==> config.mk <==
export PLATFORM = asap7
export DESIGN_NAME = edge_pulse_gen
export DESIGN_NICKNAME = d
export VERILOG_FILES = /design/src/rtl/edge_pulse_gen.sv
export SDC_FILE = /design/constraint.sdc
export NUM_CORES = 1
export LEC_CHECK = 0
export BUFFER_PORTS_ARGS = -buffer_cell BUFx2_ASAP7_75t_R
export CAP_MARGIN = 30
export CELL_PAD_IN_SITES_DETAIL_PLACEMENT = 2
export CELL_PAD_IN_SITES_GLOBAL_PLACEMENT = 2
export CORE_ASPECT_RATIO = 1.4
export CORE_MARGIN = 1.5
export CORE_UTILIZATION = 32
export CORNER = TC
export DETAILED_ROUTE_END_ITERATION = 12
export GPL_ROUTABILITY_DRIVEN = 0
export PLACE_DENSITY = 0.86
export SYNTH_ARGS = -nofsm -noshare
export SYNTH_HDL_FRONTEND = slang
export SYNTH_SLANG_ARGS = --single-unit
==> constraint.sdc <==
# times in ps, capacitances in fF
create_clock -name clk -period 190 [get_ports clk]
set_clock_uncertainty 5 [all_clocks]
set_input_delay 19 -clock clk [delete_from_list [all_inputs] [get_ports clk]]
set_output_delay 19 -clock clk [all_outputs]
set_load 1 [all_outputs]
==> src/rtl/edge_pulse_gen.sv <==
// edge_pulse_gen: multi-channel level-to-pulse converter.
// Each channel has an optional synchroniser and a rise/fall/both edge select.
// Each channel drives a retriggerable pulse of PULSE_W cycles and a sticky event flag.
// Optional feature: define EDGE_PULSE_DEBOUNCE_EN to insert a per-channel debounce filter
// of DEBOUNCE_CYC stable cycles between the synchroniser and the edge detector.
module edge_pulse_gen #(
   parameter int N_CH         = 8,
   parameter int SYNC_STAGES  = 2,
   parameter int PULSE_W      = 1,
   parameter int DEBOUNCE_CYC = 4
) (
   input  logic              clk,
   input  logic              reset,
   input  logic [N_CH-1:0]   level_in,
   input  logic [2*N_CH-1:0] mode,
   input  logic [N_CH-1:0]   clr,
   output logic [N_CH-1:0]   pulse_out,
   output logic [N_CH-1:0]   event_flag,
   output logic              any_pulse
);

   localparam int CW = $clog2(PULSE_W + 1);

   logic [N_CH-1:0] w_sync;
   logic [N_CH-1:0] w_lvl;
   logic [N_CH-1:0] w_det;
   logic [N_CH-1:0] w_pulse_nxt;
   logic [N_CH-1:0] r_prev;
   logic [CW-1:0]   r_cnt     [N_CH];
   logic [CW-1:0]   w_cnt_nxt [N_CH];

   generate
      if (N_CH < 1 || PULSE_W < 1 || DEBOUNCE_CYC < 1) begin : g_param_err
         $error("edge_pulse_gen: N_CH, PULSE_W and DEBOUNCE_CYC must all be >= 1");
      end

      if (SYNC_STAGES > 0) begin : g_sync
         logic [N_CH-1:0] r_sync [SYNC_STAGES];

         // Shift raw levels through the synchroniser chain; reset discards in-flight data
         always_ff @(posedge clk) begin
            if (reset) begin
               for (int s = 0; s < SYNC_STAGES; s++) r_sync[s] <= '0;
            end else begin
               r_sync[0] <= level_in;
               for (int s = 1; s < SYNC_STAGES; s++) r_sync[s] <= r_sync[s-1];
            end
         end

         assign w_sync = r_sync[SYNC_STAGES-1];
      end else begin : g_nosync
         assign w_sync = level_in;
      end
   endgenerate

`ifdef EDGE_PULSE_DEBOUNCE_EN
   localparam int DW = $clog2(DEBOUNCE_CYC + 1);

   logic [N_CH-1:0] r_lvl;
   logic [DW-1:0]   r_db_cnt [N_CH];

   // Accept a new level only after it has differed from the filtered level for DEBOUNCE_CYC cycles
   always_ff @(posedge clk) begin
      if (reset) begin
         r_lvl <= '0;
         for (int i = 0; i < N_CH; i++) r_db_cnt[i] <= '0;
      end else begin
         for (int i = 0; i < N_CH; i++) begin
            if (w_sync[i] == r_lvl[i]) begin
               r_db_cnt[i] <= '0;
            end else if (r_db_cnt[i] == DW'(DEBOUNCE_CYC - 1)) begin
               r_lvl[i]    <= w_sync[i];
               r_db_cnt[i] <= '0;
            end else begin
               r_db_cnt[i] <= r_db_cnt[i] + DW'(1);
            end
         end
      end
   end

   assign w_lvl = r_lvl;
`else
   assign w_lvl = w_sync;
`endif

   // Edge detection against the previous filtered level, gated by the per-channel mode bits
   always_comb begin
      w_det = '0;
      for (int i = 0; i < N_CH; i++) begin
         w_det[i] = (w_lvl[i] & ~r_prev[i] & mode[2*i]) |
                    (~w_lvl[i] & r_prev[i] & mode[2*i+1]);
      end
   end

   // Width counter next state: a detection (re)loads, otherwise count down to zero
   always_comb begin
      w_pulse_nxt = '0;
      for (int i = 0; i < N_CH; i++) begin
         w_cnt_nxt[i] = r_cnt[i];
         if (w_det[i]) begin
            w_cnt_nxt[i] = CW'(PULSE_W);
         end else if (r_cnt[i] != '0) begin
            w_cnt_nxt[i] = r_cnt[i] - CW'(1);
         end
         w_pulse_nxt[i] = (w_cnt_nxt[i] != '0);
      end
   end

   // Register previous level, width counters, pulses, sticky flags and the pulse summary
   always_ff @(posedge clk) begin
      if (reset) begin
         r_prev     <= '0;
         pulse_out  <= '0;
         event_flag <= '0;
         any_pulse  <= 1'b0;
         for (int i = 0; i < N_CH; i++) r_cnt[i] <= '0;
      end else begin
         r_prev     <= w_lvl;
         pulse_out  <= w_pulse_nxt;
         event_flag <= (event_flag & ~clr) | w_det;
         any_pulse  <= |w_pulse_nxt;
         for (int i = 0; i < N_CH; i++) r_cnt[i] <= w_cnt_nxt[i];
      end
   end

endmodule

==> impl_results.html, run 1 <==
<table>
<tr><th>Metric</th><th>Value</th></tr>
<tr><th colspan="2">Logic synthesis</th></tr>
<tr><td>Count of synthesis-stage warnings from yosys</td><td>1</td></tr>
<tr><td>Netlist Area Pre-Place</td><td>about 20 um2</td></tr>
<tr><td>Average size of a mapped cell</td><td>approximately 0.15 um2</td></tr>
<tr><td>Register area share after synthesis</td><td>0.590</td></tr>
<tr><td>Number of distinct library cell variants in the gate-level netlist after synthesis</td><td>11</td></tr>
<tr><td>Mapped Nets</td><td>172</td></tr>
<tr><td>Flops &amp; latches, synth</td><td>41</td></tr>
<tr><td>Number of instances in the synthesized netlist</td><td>138</td></tr>
<tr><th colspan="2">Timing</th></tr>
<tr><td>Maximum operating frequency</td><td>5690 MHz</td></tr>
<tr><td>Setup repair after global routing missed its margin</td><td>false</td></tr>
<tr><td>Fin Hold WS</td><td>slightly above 9 ps</td></tr>
<tr><td>Number of pins exceeding their max-slew limit in the final report</td><td>0</td></tr>
<tr><td>Slew headroom</td><td>0.766</td></tr>
<tr><td>Transition time of the tightest slew-check pin</td><td>between 70 and 80 ps</td></tr>
<tr><td>Count of final setup violators</td><td>0</td></tr>
<tr><td>Minimum clock period</td><td>176 ps</td></tr>
<tr><td>Final hold viol count</td><td>0</td></tr>
<tr><td>TNS Setup</td><td>0 ps</td></tr>
<tr><td>Share of the cycle needed by the critical path after routing</td><td>0.926</td></tr>
<tr><th colspan="2">Outcome</th></tr>
<tr><td>Outcome</td><td>finished, final reports clean</td></tr>
<tr><th colspan="2">Setup path</th></tr>
<tr><td>Setup slack of the most critical reg-to-reg path</td><td>14 ps</td></tr>
<tr><td>Critical Path Sink Type</td><td>flop</td></tr>
<tr><td>Worst Path Max Fanout</td><td>3</td></tr>
<tr><td>Data required time of the worst path</td><td>approximately 240 ps</td></tr>
<tr><td>Data arrival time at the worst-slack endpoint</td><td>223 ps</td></tr>
<tr><td>End of the worst register-to-register path</td><td>event_flag[4]</td></tr>
<tr><td>Launching element type of the critical path</td><td>flop</td></tr>
<tr><td>Category of the most critical setup path</td><td>reg -&gt; reg</td></tr>
<tr><td>Reg2Reg Launch Point</td><td>g_sync.r_sync[0][12]</td></tr>
<tr><td>R2R depth</td><td>5</td></tr>
<tr><th colspan="2">Place</th></tr>
<tr><td>Input/output buffers</td><td>50</td></tr>
<tr><td>HPWL Detailed</td><td>about 320 um</td></tr>
<tr><td>Post-placement cell area</td><td>25.9 um2</td></tr>
<tr><th colspan="2">CTS</th></tr>
<tr><td>Clock slew at the register clock pins of the worst setup and hold paths</td><td>33 ps</td></tr>
<tr><td>Clock Path Buffers</td><td>2</td></tr>
<tr><td>Cts bufs inserted</td><td>5</td></tr>
<tr><td>Total clock sinks</td><td>roughly 40</td></tr>
<tr><td>Worst-Skew Late Latency</td><td>~52 ps</td></tr>
<tr><td>H-Tree Depth</td><td>2</td></tr>
<tr><td>Master cell of the clock root buffer</td><td>BUFx2_ASAP7_75t_R</td></tr>
<tr><td>TritonCTS clock tree</td><td>done</td></tr>
<tr><th colspan="2">Hold path</th></tr>
<tr><td>Hold Path Class</td><td>in -&gt; reg</td></tr>
<tr><td>Min-Delay Path Depth</td><td>4</td></tr>
<tr><td>Startpoint of the tightest hold check path</td><td>level_in[5]</td></tr>
<tr><td>Endpoint of the worst hold path</td><td>g_sync.r_sync[0][5]</td></tr>
<tr><th colspan="2">Cells and area</th></tr>
<tr><td>FF/Latch Area</td><td>between 10 and 15 um2</td></tr>
<tr><td>Post-layout instance area</td><td>between 30 and 40 um2</td></tr>
<tr><td>Antenna cells</td><td>0</td></tr>
<tr><td>Leading cell types in the layout, fill and taps excluded</td><td>108 x BUFx2_ASAP7_75t_R, 41 x DFFHQNx1_ASAP7_75t_R, 32 x NOR2x1_ASAP7_75t_R</td></tr>
<tr><td>Final core area utilization</td><td>0.491</td></tr>
<tr><td>Filler instances</td><td>449</td></tr>
<tr><td>Layout-stage area growth over the synthesis result</td><td>49.0%</td></tr>
<tr><td>Net total in the final layout</td><td>around 280</td></tr>
<tr><td>Fraction of final layout cells sized beyond drive strength 1</td><td>0.551</td></tr>
<tr><td>Area of the multi-input gates</td><td>7.20 um2</td></tr>
<tr><td>Commonest non-fill, non-tap cell in the layout</td><td>BUFx2_ASAP7_75t_R</td></tr>
<tr><th colspan="2">Floorplanning</th></tr>
<tr><td>Die width</td><td>slightly below 10 um</td></tr>
<tr><td>Area of the core region</td><td>61.5 um2</td></tr>
<tr><td>Y dimension of the die</td><td>12.4 um</td></tr>
<tr><td>Initial core utilization</td><td>0.330</td></tr>
<tr><td>Cell Rows</td><td>34</td></tr>
<tr><td>Number of top-level design ports</td><td>51</td></tr>
<tr><td>Die Outline Area</td><td>roughly 120 um2</td></tr>
<tr><th colspan="2">Global routing</th></tr>
<tr><td>Maximum number of pins on one net before global-route repair</td><td>14</td></tr>
<tr><td>Vias in the first global route</td><td>~1600</td></tr>
<tr><td>Aggregate global routing overflow</td><td>0</td></tr>
<tr><td>Wire length of the first global-routing pass</td><td>around 740 um</td></tr>
<tr><td>GRT Resource Usage Total</td><td>0.0488</td></tr>
<tr><th colspan="2">Routing</th></tr>
<tr><td>Number of search-and-repair iterations in the first detailed-routing pass</td><td>2</td></tr>
<tr><td>Via count</td><td>~1400</td></tr>
<tr><td>M2 wire length</td><td>~150 um</td></tr>
<tr><td>Post-DR vias/cell</td><td>4.59</td></tr>
<tr><td>Routed length on M4</td><td>roughly 32 um</td></tr>
<tr><td>Number of design rule violations left after detail routing</td><td>0</td></tr>
<tr><td>Highest metal used</td><td>M5</td></tr>
<tr><td>DR WL/cell</td><td>approximately 1.4 um</td></tr>
<tr><td>Number of violations reported at the end of detailed-routing iteration 0</td><td>7</td></tr>
<tr><td>Wire length on M3</td><td>between 200 and 250 um</td></tr>
<tr><td>Total wirelength of the detailed-routed design</td><td>437 um</td></tr>
<tr><td>Residual antenna-violating net count after detailed routing</td><td>0</td></tr>
<tr><th colspan="2">Flow run</th></tr>
<tr><td>Max cap viols</td><td>0</td></tr>
<tr><th colspan="2">Power and ir drop</th></tr>
<tr><td>Static leakage power</td><td>approximately 25 nW</td></tr>
<tr><td>Maximum ir drop on the vdd rail</td><td>roughly 0.0035 V</td></tr>
<tr><td>Cell Pwr Density</td><td>roughly 15000 nW/um2</td></tr>
</table>
-- where the power goes --
group / leakage (nW) / internal (mW) / switching, mW
logic: 15.6 / 0.0389 / 0.0252
clock network: 0.546 / 0.0417 / 0.0747
registers: 9.15 / 0.263 / 0.00576
-- cells in the mapped netlist --
cell	instances	area (um2)
BUFx2_ASAP7_75t_R	1	0.0729
AND2x2_ASAP7_75t_R	8	0.700
OA22x2_ASAP7_75t_R	8	1.17
DFFHQNx1_ASAP7_75t_R	41	12.0
NOR2x1_ASAP7_75t_R	32	2.80
OA21x2_ASAP7_75t_R	8	0.816
AOI21x1_ASAP7_75t_R	1	0.117
NAND2x1_ASAP7_75t_R	16	1.40
AND4x1_ASAP7_75t_R	2	0.204
INVx1_ASAP7_75t_R	18	0.787
BUFx3_ASAP7_75t_R	3	0.262
-- how the worst max path moves through the flow --
stage                               from             to  cells past startpoint  slack [ps]
global route        g_sync.r_sync[0][12]  event_flag[4]                      5           8
finish              g_sync.r_sync[0][12]  event_flag[4]                      5          14
detailed placement  g_sync.r_sync[0][11]      any_pulse                      4          23
global placement     g_sync.r_sync[0][9]      any_pulse                      4          26
floorplan           g_sync.r_sync[0][14]      any_pulse                      4          33
CTS                 g_sync.r_sync[0][12]  event_flag[4]                      5          17
-- worst max-delay path: stages, from the launching register on --
cell and delay [ps]:
DFFHQNx1_ASAP7_75t_R 67, NAND2x1_ASAP7_75t_R 19, OA22x2_ASAP7_75t_R 29, OA21x2_ASAP7_75t_R 24, NOR2x1_ASAP7_75t_R 9, BUFx2_ASAP7_75t_R 23
-- through the flow --
step | std cells | power (mW) | setup WS, ps
after floorplan | 138 | 0.307 | 32.8
after global placement | 254 | 0.327 | 25.7
after detailed placement | 254 | 0.328 | 23.0
after CTS | 312 | 0.452 | 16.9
after global routing | 313 | 0.464 | 7.69
final | 313 | 0.450 | 14.1
-- what timing repair did --
item,4_1_cts,5_1_grt
hold buffers,51,1
gates resized for setup,0,0
setup buffers,0,0
setup endpoints to repair,0,0
hold endpoints to repair,29,1
-- metal layers --
metal	global-route usage	up-vias
M5	0.0279	0
M2	0.0837	706
M6	0	0
M1	-	633
M4	0.0223	34
M3	0.105	64
M7	0	-
-- kinds of logic after synthesis --
| kind of cell | synth area share |
|---|---|
| compound gates | 0.104 |
| buf+inv | 0.0554 |
| flops | 0.590 |
| simple gates | 0.252 |
-- registers in the layout, summed over array words and instances, names as in the netlist --
| register | cells |
|---|---|
| g_sync.r_sync | 16 |
| event_flag | 8 |
| r_prev | 8 |
| pulse_out | 5 |
| r_cnt | 3 |
| any_pulse | 1 |
-- area by class of cell --
class | instances | share of cell area
inverters | 18 | 0.0261
clock buffers | 7 | 0.0183
repair buffers | 104 | 0.256
multi-input cells | 75 | 0.238
flip-flops and latches | 41 | 0.396
well taps | 68 | 0.0656
(Power assumes the default switching activity.)
==> run 2, diff against run 1 <==
Settings changed: ABC_AREA from default to 0, PLACE_DENSITY 0.86 to 0.76.
==> impl_results.html, run 2 (synthesis results as in run 1) <==
<table>
<tr><th>Metric</th><th>Value</th></tr>
<tr><th colspan="2">Outcome</th></tr>
<tr><td>Outcome</td><td>finished, final reports clean</td></tr>
<tr><th colspan="2">Power and ir drop</th></tr>
<tr><td>Share of power burned in registers</td><td>0.528</td></tr>
<tr><td>Static leakage power</td><td>between 20 and 30 nW</td></tr>
<tr><td>Cell Pwr Density</td><td>about 17000 nW/um2</td></tr>
<tr><td>Maximum ir drop on the vdd rail</td><td>0.00416 V</td></tr>
<tr><td>Clock Power Share</td><td>0.345</td></tr>
<tr><td>Portion of total power attributed to combinational logic</td><td>0.126</td></tr>
<tr><td>Internal power</td><td>about 0.39 mW</td></tr>
<tr><td>Sw frac</td><td>0.228</td></tr>
<tr><td>Net switching power of the design</td><td>approximately 0.12 mW</td></tr>
<tr><td>Overall power of the completed layout</td><td>just over 0.5 mW</td></tr>
<tr><th colspan="2">Place</th></tr>
<tr><td>HPWL Detailed</td><td>between 300 and 400 um</td></tr>
<tr><td>Input/output buffers</td><td>50</td></tr>
<tr><td>Cells after DPL</td><td>between 200 and 300</td></tr>
<tr><td>Post-placement cell area</td><td>roughly 26 um2</td></tr>
<tr><th colspan="2">Cells and area</th></tr>
<tr><td>Number of standard cells in the final layout excluding fillers</td><td>314</td></tr>
<tr><td>Commonest non-fill, non-tap cell in the layout</td><td>BUFx2_ASAP7_75t_R</td></tr>
<tr><td>Post-layout instance area</td><td>30.6 um2</td></tr>
<tr><td>Filler instances</td><td>roughly 430</td></tr>
<tr><td>Biggest register</td><td>g_sync.r_sync</td></tr>
<tr><td>Layout-stage area growth over the synthesis result</td><td>51.1%</td></tr>
<tr><td>Antenna cells</td><td>0</td></tr>
<tr><td>Fraction of final layout cells sized beyond drive strength 1</td><td>0.553</td></tr>
<tr><td>Net total in the final layout</td><td>279</td></tr>
<tr><td>Flip-flop count of the largest register after layout</td><td>16</td></tr>
<tr><td>Largest registers</td><td>g_sync.r_sync (16), event_flag (8), r_prev (8)</td></tr>
<tr><td>Leading cell types in the layout, fill and taps excluded</td><td>107 x BUFx2_ASAP7_75t_R, 41 x DFFHQNx1_ASAP7_75t_R, 32 x NOR2x1_ASAP7_75t_R</td></tr>
<tr><th colspan="2">Floorplanning</th></tr>
<tr><td>Die width</td><td>9.73 um</td></tr>
<tr><td>Die Outline Area</td><td>between 100 and 150 um2</td></tr>
<tr><td>Y dimension of the die</td><td>around 12 um</td></tr>
<tr><td>Initial core utilization</td><td>0.330</td></tr>
<tr><td>Number of top-level design ports</td><td>51</td></tr>
<tr><td>Area of the core region</td><td>around 61 um2</td></tr>
<tr><td>Cell Rows</td><td>34</td></tr>
<tr><th colspan="2">Global routing</th></tr>
<tr><td>Wire length of the first global-routing pass</td><td>about 760 um</td></tr>
<tr><td>Vias in the first global route</td><td>roughly 1700</td></tr>
<tr><td>Maximum number of pins on one net before global-route repair</td><td>15</td></tr>
<tr><td>M2 Usage GRT</td><td>0.0773</td></tr>
<tr><td>Fraction of M4 tracks used by global routing</td><td>0.0250</td></tr>
<tr><td>GR Util M3</td><td>0.117</td></tr>
<tr><td>Busiest grt layer</td><td>M3</td></tr>
<tr><td>Aggregate global routing overflow</td><td>0</td></tr>
<tr><td>GRT Resource Usage Total</td><td>0.0502</td></tr>
<tr><th colspan="2">CTS</th></tr>
<tr><td>Total clock sinks</td><td>41</td></tr>
<tr><td>Number of resized instances in the post-cts repair step</td><td>0</td></tr>
<tr><td>Cts bufs inserted</td><td>5</td></tr>
<tr><td>Worst-Skew Late Latency</td><td>54 ps</td></tr>
<tr><td>H-Tree Depth</td><td>2</td></tr>
<tr><td>TritonCTS clock tree</td><td>done</td></tr>
<tr><td>Master cell of the clock root buffer</td><td>BUFx2_ASAP7_75t_R</td></tr>
<tr><td>Number of setup buffers added after CTS</td><td>0</td></tr>
<tr><td>Clock slew at the register clock pins of the worst setup and hold paths</td><td>37 ps</td></tr>
<tr><td>Clock Path Buffers</td><td>2</td></tr>
<tr><th colspan="2">Timing</th></tr>
<tr><td>Slew headroom</td><td>0.807</td></tr>
<tr><td>Maximum operating frequency</td><td>5700 MHz</td></tr>
<tr><td>Final hold viol count</td><td>0</td></tr>
<tr><td>TNS Setup</td><td>0 ps</td></tr>
<tr><td>Minimum clock period</td><td>between 150 and 200 ps</td></tr>
<tr><td>Setup repair after global routing missed its margin</td><td>false</td></tr>
<tr><td>Share of the cycle needed by the critical path after routing</td><td>0.923</td></tr>
<tr><td>Count of final setup violators</td><td>0</td></tr>
<tr><td>Number of pins exceeding their max-slew limit in the final report</td><td>0</td></tr>
<tr><td>Transition time of the tightest slew-check pin</td><td>approximately 62 ps</td></tr>
<tr><th colspan="2">Routing</th></tr>
<tr><td>Via count</td><td>about 1400</td></tr>
<tr><td>DR WL/cell</td><td>approximately 1.5 um</td></tr>
<tr><td>Residual antenna-violating net count after detailed routing</td><td>0</td></tr>
<tr><td>Post-DR vias/cell</td><td>approximately 4.6</td></tr>
<tr><td>Total wirelength of the detailed-routed design</td><td>roughly 460 um</td></tr>
<tr><td>Number of design rule violations left after detail routing</td><td>0</td></tr>
<tr><td>Number of search-and-repair iterations in the first detailed-routing pass</td><td>2</td></tr>
<tr><td>Number of violations reported at the end of detailed-routing iteration 0</td><td>8</td></tr>
<tr><th colspan="2">Hold path</th></tr>
<tr><td>Hold Path Class</td><td>in -&gt; reg</td></tr>
<tr><th colspan="2">Setup path</th></tr>
<tr><td>Data arrival time at the worst-slack endpoint</td><td>215 ps</td></tr>
<tr><td>Data required time of the worst path</td><td>~230 ps</td></tr>
<tr><td>Worst Path Max Fanout</td><td>3</td></tr>
<tr><td>Critical Path Sink Type</td><td>flop</td></tr>
<tr><td>Launching element type of the critical path</td><td>flop</td></tr>
<tr><td>Category of the most critical setup path</td><td>reg -&gt; reg</td></tr>
<tr><th colspan="2">Flow run</th></tr>
<tr><td>Max cap viols</td><td>0</td></tr>
</table>
run 2: timing repair:
item	4_1_cts	5_1_grt
hold endpoints to repair	28	2
setup endpoints to repair	0	0
hold buffers	51	1
run 2: final timing paths:
kind,slack [ps],start,depth (start not counted),endpoint
hold reg to reg,37,g_sync.r_sync[0][1],1,g_sync.r_sync[0][9]
setup / recovery,15,g_sync.r_sync[0][10],5,event_flag[2]
setup reg to reg,15,g_sync.r_sync[0][10],5,event_flag[2]
hold / removal,7,level_in[5],4,g_sync.r_sync[0][5]
run 2: metal layers:
layer	part of all wire	wire length, um
M4	0.072	33
M3	0.52	240
M7	0	0
M6	0	0
M2	0.33	151
M5	0.070	32
run 2: area by class of cell:
type | count | area [um2] | share of cell area
sequential | 41 | 12.0 | 0.390
tap | 68 | 1.98 | 0.0647
timing repair buffer | 104 | 7.73 | 0.252
clock buffer | 7 | 0.919 | 0.0300
multi-input combinational | 75 | 7.20 | 0.235
clock inverter | 1 | 0.0729 | 0.00238
inverter | 18 | 0.787 | 0.0257
run 2: stage by stage:
| step | hold WS, ps | setup WS [ps] | utilization |
|---|---|---|---|
| final | 6.60 | 14.6 | 0.499 |
| after global routing | 2.82 | 5.99 | 0.499 |
| after CTS | 0.812 | 14.0 | 0.497 |
| after detailed placement | 36.9 | 22.3 | 0.421 |
| after global placement | 36.6 | 25.0 | 0.421 |
| after floorplan | 20.0 | 32.8 | - |
run 2: power groups by stage:
stage / Clock [mW] / Sequential [mW] / Combinational, mW
after floorplan: 0 / 0.279 / 0.0280
after global placement: 0 / 0.280 / 0.0469
after detailed placement: 0 / 0.280 / 0.0477
after CTS: 0.178 / 0.269 / 0.0643
after global routing: 0.186 / 0.269 / 0.0684
final: 0.176 / 0.269 / 0.0643
run 2: worst max-delay path: stages, from the launching register on:
cell	delay (ps)
DFFHQNx1_ASAP7_75t_R	69
NAND2x1_ASAP7_75t_R	13
OA22x2_ASAP7_75t_R	30
OA21x2_ASAP7_75t_R	20
NOR2x1_ASAP7_75t_R	9
BUFx2_ASAP7_75t_R	19
==> run 3, diff against run 2 <==
Settings changed: GPL_ROUTABILITY_DRIVEN 0 to default, PLACE_DENSITY 0.76 to 0.83.
==> impl_results.html, run 3 (synthesis results as in run 1) <==
<table>
<tr><th>Metric</th><th>Value</th></tr>
<tr><th colspan="2">Power and ir drop</th></tr>
<tr><td>Sw frac</td><td>0.236</td></tr>
<tr><td>Overall power of the completed layout</td><td>roughly 0.45 mW</td></tr>
<tr><td>Internal power</td><td>0.343 mW</td></tr>
<tr><td>Net switching power of the design</td><td>roughly 0.11 mW</td></tr>
<tr><td>Static leakage power</td><td>roughly 25 nW</td></tr>
<tr><td>Cell Pwr Density</td><td>15000 nW/um2</td></tr>
<tr><td>Maximum ir drop on the vdd rail</td><td>0.00357 V</td></tr>
<tr><td>Share of power burned in registers</td><td>0.598</td></tr>
<tr><td>Clock Power Share</td><td>0.262</td></tr>
<tr><td>Portion of total power attributed to combinational logic</td><td>0.140</td></tr>
<tr><th colspan="2">Floorplanning</th></tr>
<tr><td>Cell Rows</td><td>34</td></tr>
<tr><td>Die Outline Area</td><td>roughly 120 um2</td></tr>
<tr><td>Y dimension of the die</td><td>12.4 um</td></tr>
<tr><td>Initial core utilization</td><td>0.330</td></tr>
<tr><td>Area of the core region</td><td>61.5 um2</td></tr>
<tr><td>Number of top-level design ports</td><td>just over 50</td></tr>
<tr><td>Die width</td><td>around 10 um</td></tr>
<tr><th colspan="2">Routing</th></tr>
<tr><td>Number of search-and-repair iterations in the first detailed-routing pass</td><td>2</td></tr>
<tr><td>Number of design rule violations left after detail routing</td><td>0</td></tr>
<tr><td>Via count</td><td>approximately 1400</td></tr>
<tr><td>Wire length on M3</td><td>around 250 um</td></tr>
<tr><td>Number of violations reported at the end of detailed-routing iteration 0</td><td>6</td></tr>
<tr><td>Total wirelength of the detailed-routed design</td><td>approximately 460 um</td></tr>
<tr><td>Routed length on M4</td><td>roughly 34 um</td></tr>
<tr><td>Highest metal used</td><td>M5</td></tr>
<tr><td>M2 wire length</td><td>about 150 um</td></tr>
<tr><td>Post-DR vias/cell</td><td>between 4 and 5</td></tr>
<tr><td>Residual antenna-violating net count after detailed routing</td><td>0</td></tr>
<tr><td>DR WL/cell</td><td>1.48 um</td></tr>
<tr><th colspan="2">Hold path</th></tr>
<tr><td>Endpoint of the worst hold path</td><td>r_cnt[1][0]</td></tr>
<tr><td>Hold Path Class</td><td>in -&gt; reg</td></tr>
<tr><td>Min-Delay Path Depth</td><td>4</td></tr>
<tr><td>Startpoint of the tightest hold check path</td><td>mode[8]</td></tr>
<tr><th colspan="2">CTS</th></tr>
<tr><td>Number of resized instances in the post-cts repair step</td><td>0</td></tr>
<tr><td>TritonCTS clock tree</td><td>done</td></tr>
<tr><td>Cts bufs inserted</td><td>5</td></tr>
<tr><td>Clock slew at the register clock pins of the worst setup and hold paths</td><td>~34 ps</td></tr>
<tr><td>H-Tree Depth</td><td>2</td></tr>
<tr><td>Master cell of the clock root buffer</td><td>BUFx2_ASAP7_75t_R</td></tr>
<tr><td>Clock Path Buffers</td><td>2</td></tr>
<tr><td>Number of buffers inserted by hold repair at cts</td><td>48</td></tr>
<tr><td>Total clock sinks</td><td>a little over 40</td></tr>
<tr><td>Number of setup buffers added after CTS</td><td>0</td></tr>
<tr><td>Worst-Skew Late Latency</td><td>around 52 ps</td></tr>
<tr><th colspan="2">Global routing</th></tr>
<tr><td>Aggregate global routing overflow</td><td>0</td></tr>
<tr><td>Vias in the first global route</td><td>~1700</td></tr>
<tr><td>GRT Resource Usage Total</td><td>0.0502</td></tr>
<tr><td>Maximum number of pins on one net before global-route repair</td><td>22</td></tr>
<tr><td>Wire length of the first global-routing pass</td><td>around 770 um</td></tr>
<tr><th colspan="2">Cells and area</th></tr>
<tr><td>Antenna cells</td><td>0</td></tr>
<tr><td>Flip-flop count of the largest register after layout</td><td>16</td></tr>
<tr><td>Commonest non-fill, non-tap cell in the layout</td><td>BUFx2_ASAP7_75t_R</td></tr>
<tr><td>Number of standard cells in the final layout excluding fillers</td><td>310</td></tr>
<tr><td>Leading cell types in the layout, fill and taps excluded</td><td>106 x BUFx2_ASAP7_75t_R, 41 x DFFHQNx1_ASAP7_75t_R, 32 x NOR2x1_ASAP7_75t_R</td></tr>
<tr><td>Largest registers</td><td>g_sync.r_sync (16), event_flag (8), r_prev (8)</td></tr>
<tr><td>Final core area utilization</td><td>0.486</td></tr>
<tr><td>Fraction of final layout cells sized beyond drive strength 1</td><td>0.545</td></tr>
<tr><td>Net total in the final layout</td><td>275</td></tr>
<tr><td>Layout-stage area growth over the synthesis result</td><td>47.4%</td></tr>
<tr><td>Biggest register</td><td>g_sync.r_sync</td></tr>
<tr><th colspan="2">Setup path</th></tr>
<tr><td>Critical Path Sink Type</td><td>flop</td></tr>
<tr><td>Category of the most critical setup path</td><td>reg -&gt; reg</td></tr>
<tr><td>R2R depth</td><td>4</td></tr>
<tr><td>Delay of the slowest cell on the worst path</td><td>between 60 and 70 ps</td></tr>
<tr><td>Worst Path Max Fanout</td><td>3</td></tr>
<tr><td>Setup slack of the most critical reg-to-reg path</td><td>19 ps</td></tr>
<tr><td>CP bufs+invs</td><td>0</td></tr>
<tr><td>Worst path cell trace</td><td>NAND2x1, OA22x2, AND4x1, AOI21x1</td></tr>
<tr><td>Data required time of the worst path</td><td>around 240 ps</td></tr>
<tr><td>Launching element type of the critical path</td><td>flop</td></tr>
<tr><td>Standard cell with the maximum stage delay on the critical path</td><td>DFFHQNx1_ASAP7_75t_R</td></tr>
<tr><td>Data arrival time at the worst-slack endpoint</td><td>around 220 ps</td></tr>
<tr><td>Kind of cell with the highest combined delay on the critical path</td><td>flip-flops</td></tr>
<tr><td>Reg2Reg Launch Point</td><td>g_sync.r_sync[0][14]</td></tr>
<tr><td>End of the worst register-to-register path</td><td>any_pulse</td></tr>
<tr><th colspan="2">Timing</th></tr>
<tr><td>Slew headroom</td><td>0.853</td></tr>
<tr><td>Count of final setup violators</td><td>0</td></tr>
<tr><td>Number of pins exceeding their max-slew limit in the final report</td><td>0</td></tr>
<tr><td>Fin Hold WS</td><td>5.35 ps</td></tr>
<tr><td>Transition time of the tightest slew-check pin</td><td>about 47 ps</td></tr>
<tr><td>Share of the cycle needed by the critical path after routing</td><td>0.901</td></tr>
<tr><td>TNS Setup</td><td>0 ps</td></tr>
<tr><td>Minimum clock period</td><td>171 ps</td></tr>
<tr><td>Setup repair after global routing missed its margin</td><td>false</td></tr>
<tr><td>Maximum operating frequency</td><td>5840 MHz</td></tr>
<tr><td>Final hold viol count</td><td>0</td></tr>
<tr><th colspan="2">Place</th></tr>
<tr><td>Input/output buffers</td><td>50</td></tr>
<tr><td>Final weighted congestion of routability-driven global placement</td><td>roughly 0.51</td></tr>
<tr><td>HPWL Detailed</td><td>roughly 340 um</td></tr>
<tr><td>Cells after DPL</td><td>~250</td></tr>
<tr><th colspan="2">Flow run</th></tr>
<tr><td>Max cap viols</td><td>0</td></tr>
<tr><th colspan="2">Outcome</th></tr>
<tr><td>Outcome</td><td>finished, final reports clean</td></tr>
</table>
==> run 3: power by group through the flow <==
stage | clock network, mW | registers [mW] | logic (mW)
2_1_floorplan | 0 | 0.279 | 0.0280
3_3_place_gp | 0 | 0.280 | 0.0462
3_5_place_dp | 0 | 0.280 | 0.0472
4_1_cts | 0.121 | 0.269 | 0.0632
5_1_grt | 0.128 | 0.270 | 0.0668
6_report | 0.118 | 0.269 | 0.0629
==> run 3: metal layers <==
layer / global-route usage / vias to the layer above
M2: 0.0749 / 703
M5: 0.0230 / 0
M6: 0 / 0
M7: 0 / -
M1: - / 626
M4: 0.0256 / 33
M3: 0.120 / 67
==> run 3: worst max path at each step <==
stage                         start       endpoint  slack (ps)  depth (start not counted)
6_report       g_sync.r_sync[0][14]      any_pulse          19                          4
5_1_grt               event_flag[5]  event_flag[5]           9                          2
4_1_cts               event_flag[5]  event_flag[5]          17                          2
3_5_place_dp    g_sync.r_sync[0][9]      any_pulse          22                          4
3_3_place_gp    g_sync.r_sync[0][9]      any_pulse          25                          4
2_1_floorplan  g_sync.r_sync[0][14]      any_pulse          33                          4
==> run 3: worst min-delay path, delay by kind of cell <==
kind / cells / cell delay (ps)
and+or+nand+nor: 2 / 22
AOI/OAI and AO/OA: 1 / 22
buffers and inverters: 1 / 16
==> run 3: area by class of cell <==
| type | instances | area [um2] |
|---|---|---|
| clock buffers | 8 | 0.583 |
| fillers | 437 | 31.6 |
| inverters | 18 | 0.787 |
| multi-input cells | 75 | 7.20 |
| flip-flops and latches | 41 | 12.0 |
| well taps | 68 | 1.98 |
| repair buffers | 100 | 7.38 |
==> run 3: per-stage QoR <==
step / instance area (um2) / setup WS (ps)
after floorplan: 20.3 / 32.8
after global placement: 25.8 / 24.8
after detailed placement: 25.8 / 21.5
after CTS: 29.9 / 16.7
after global routing: 29.9 / 8.50
final: 29.9 / 18.8
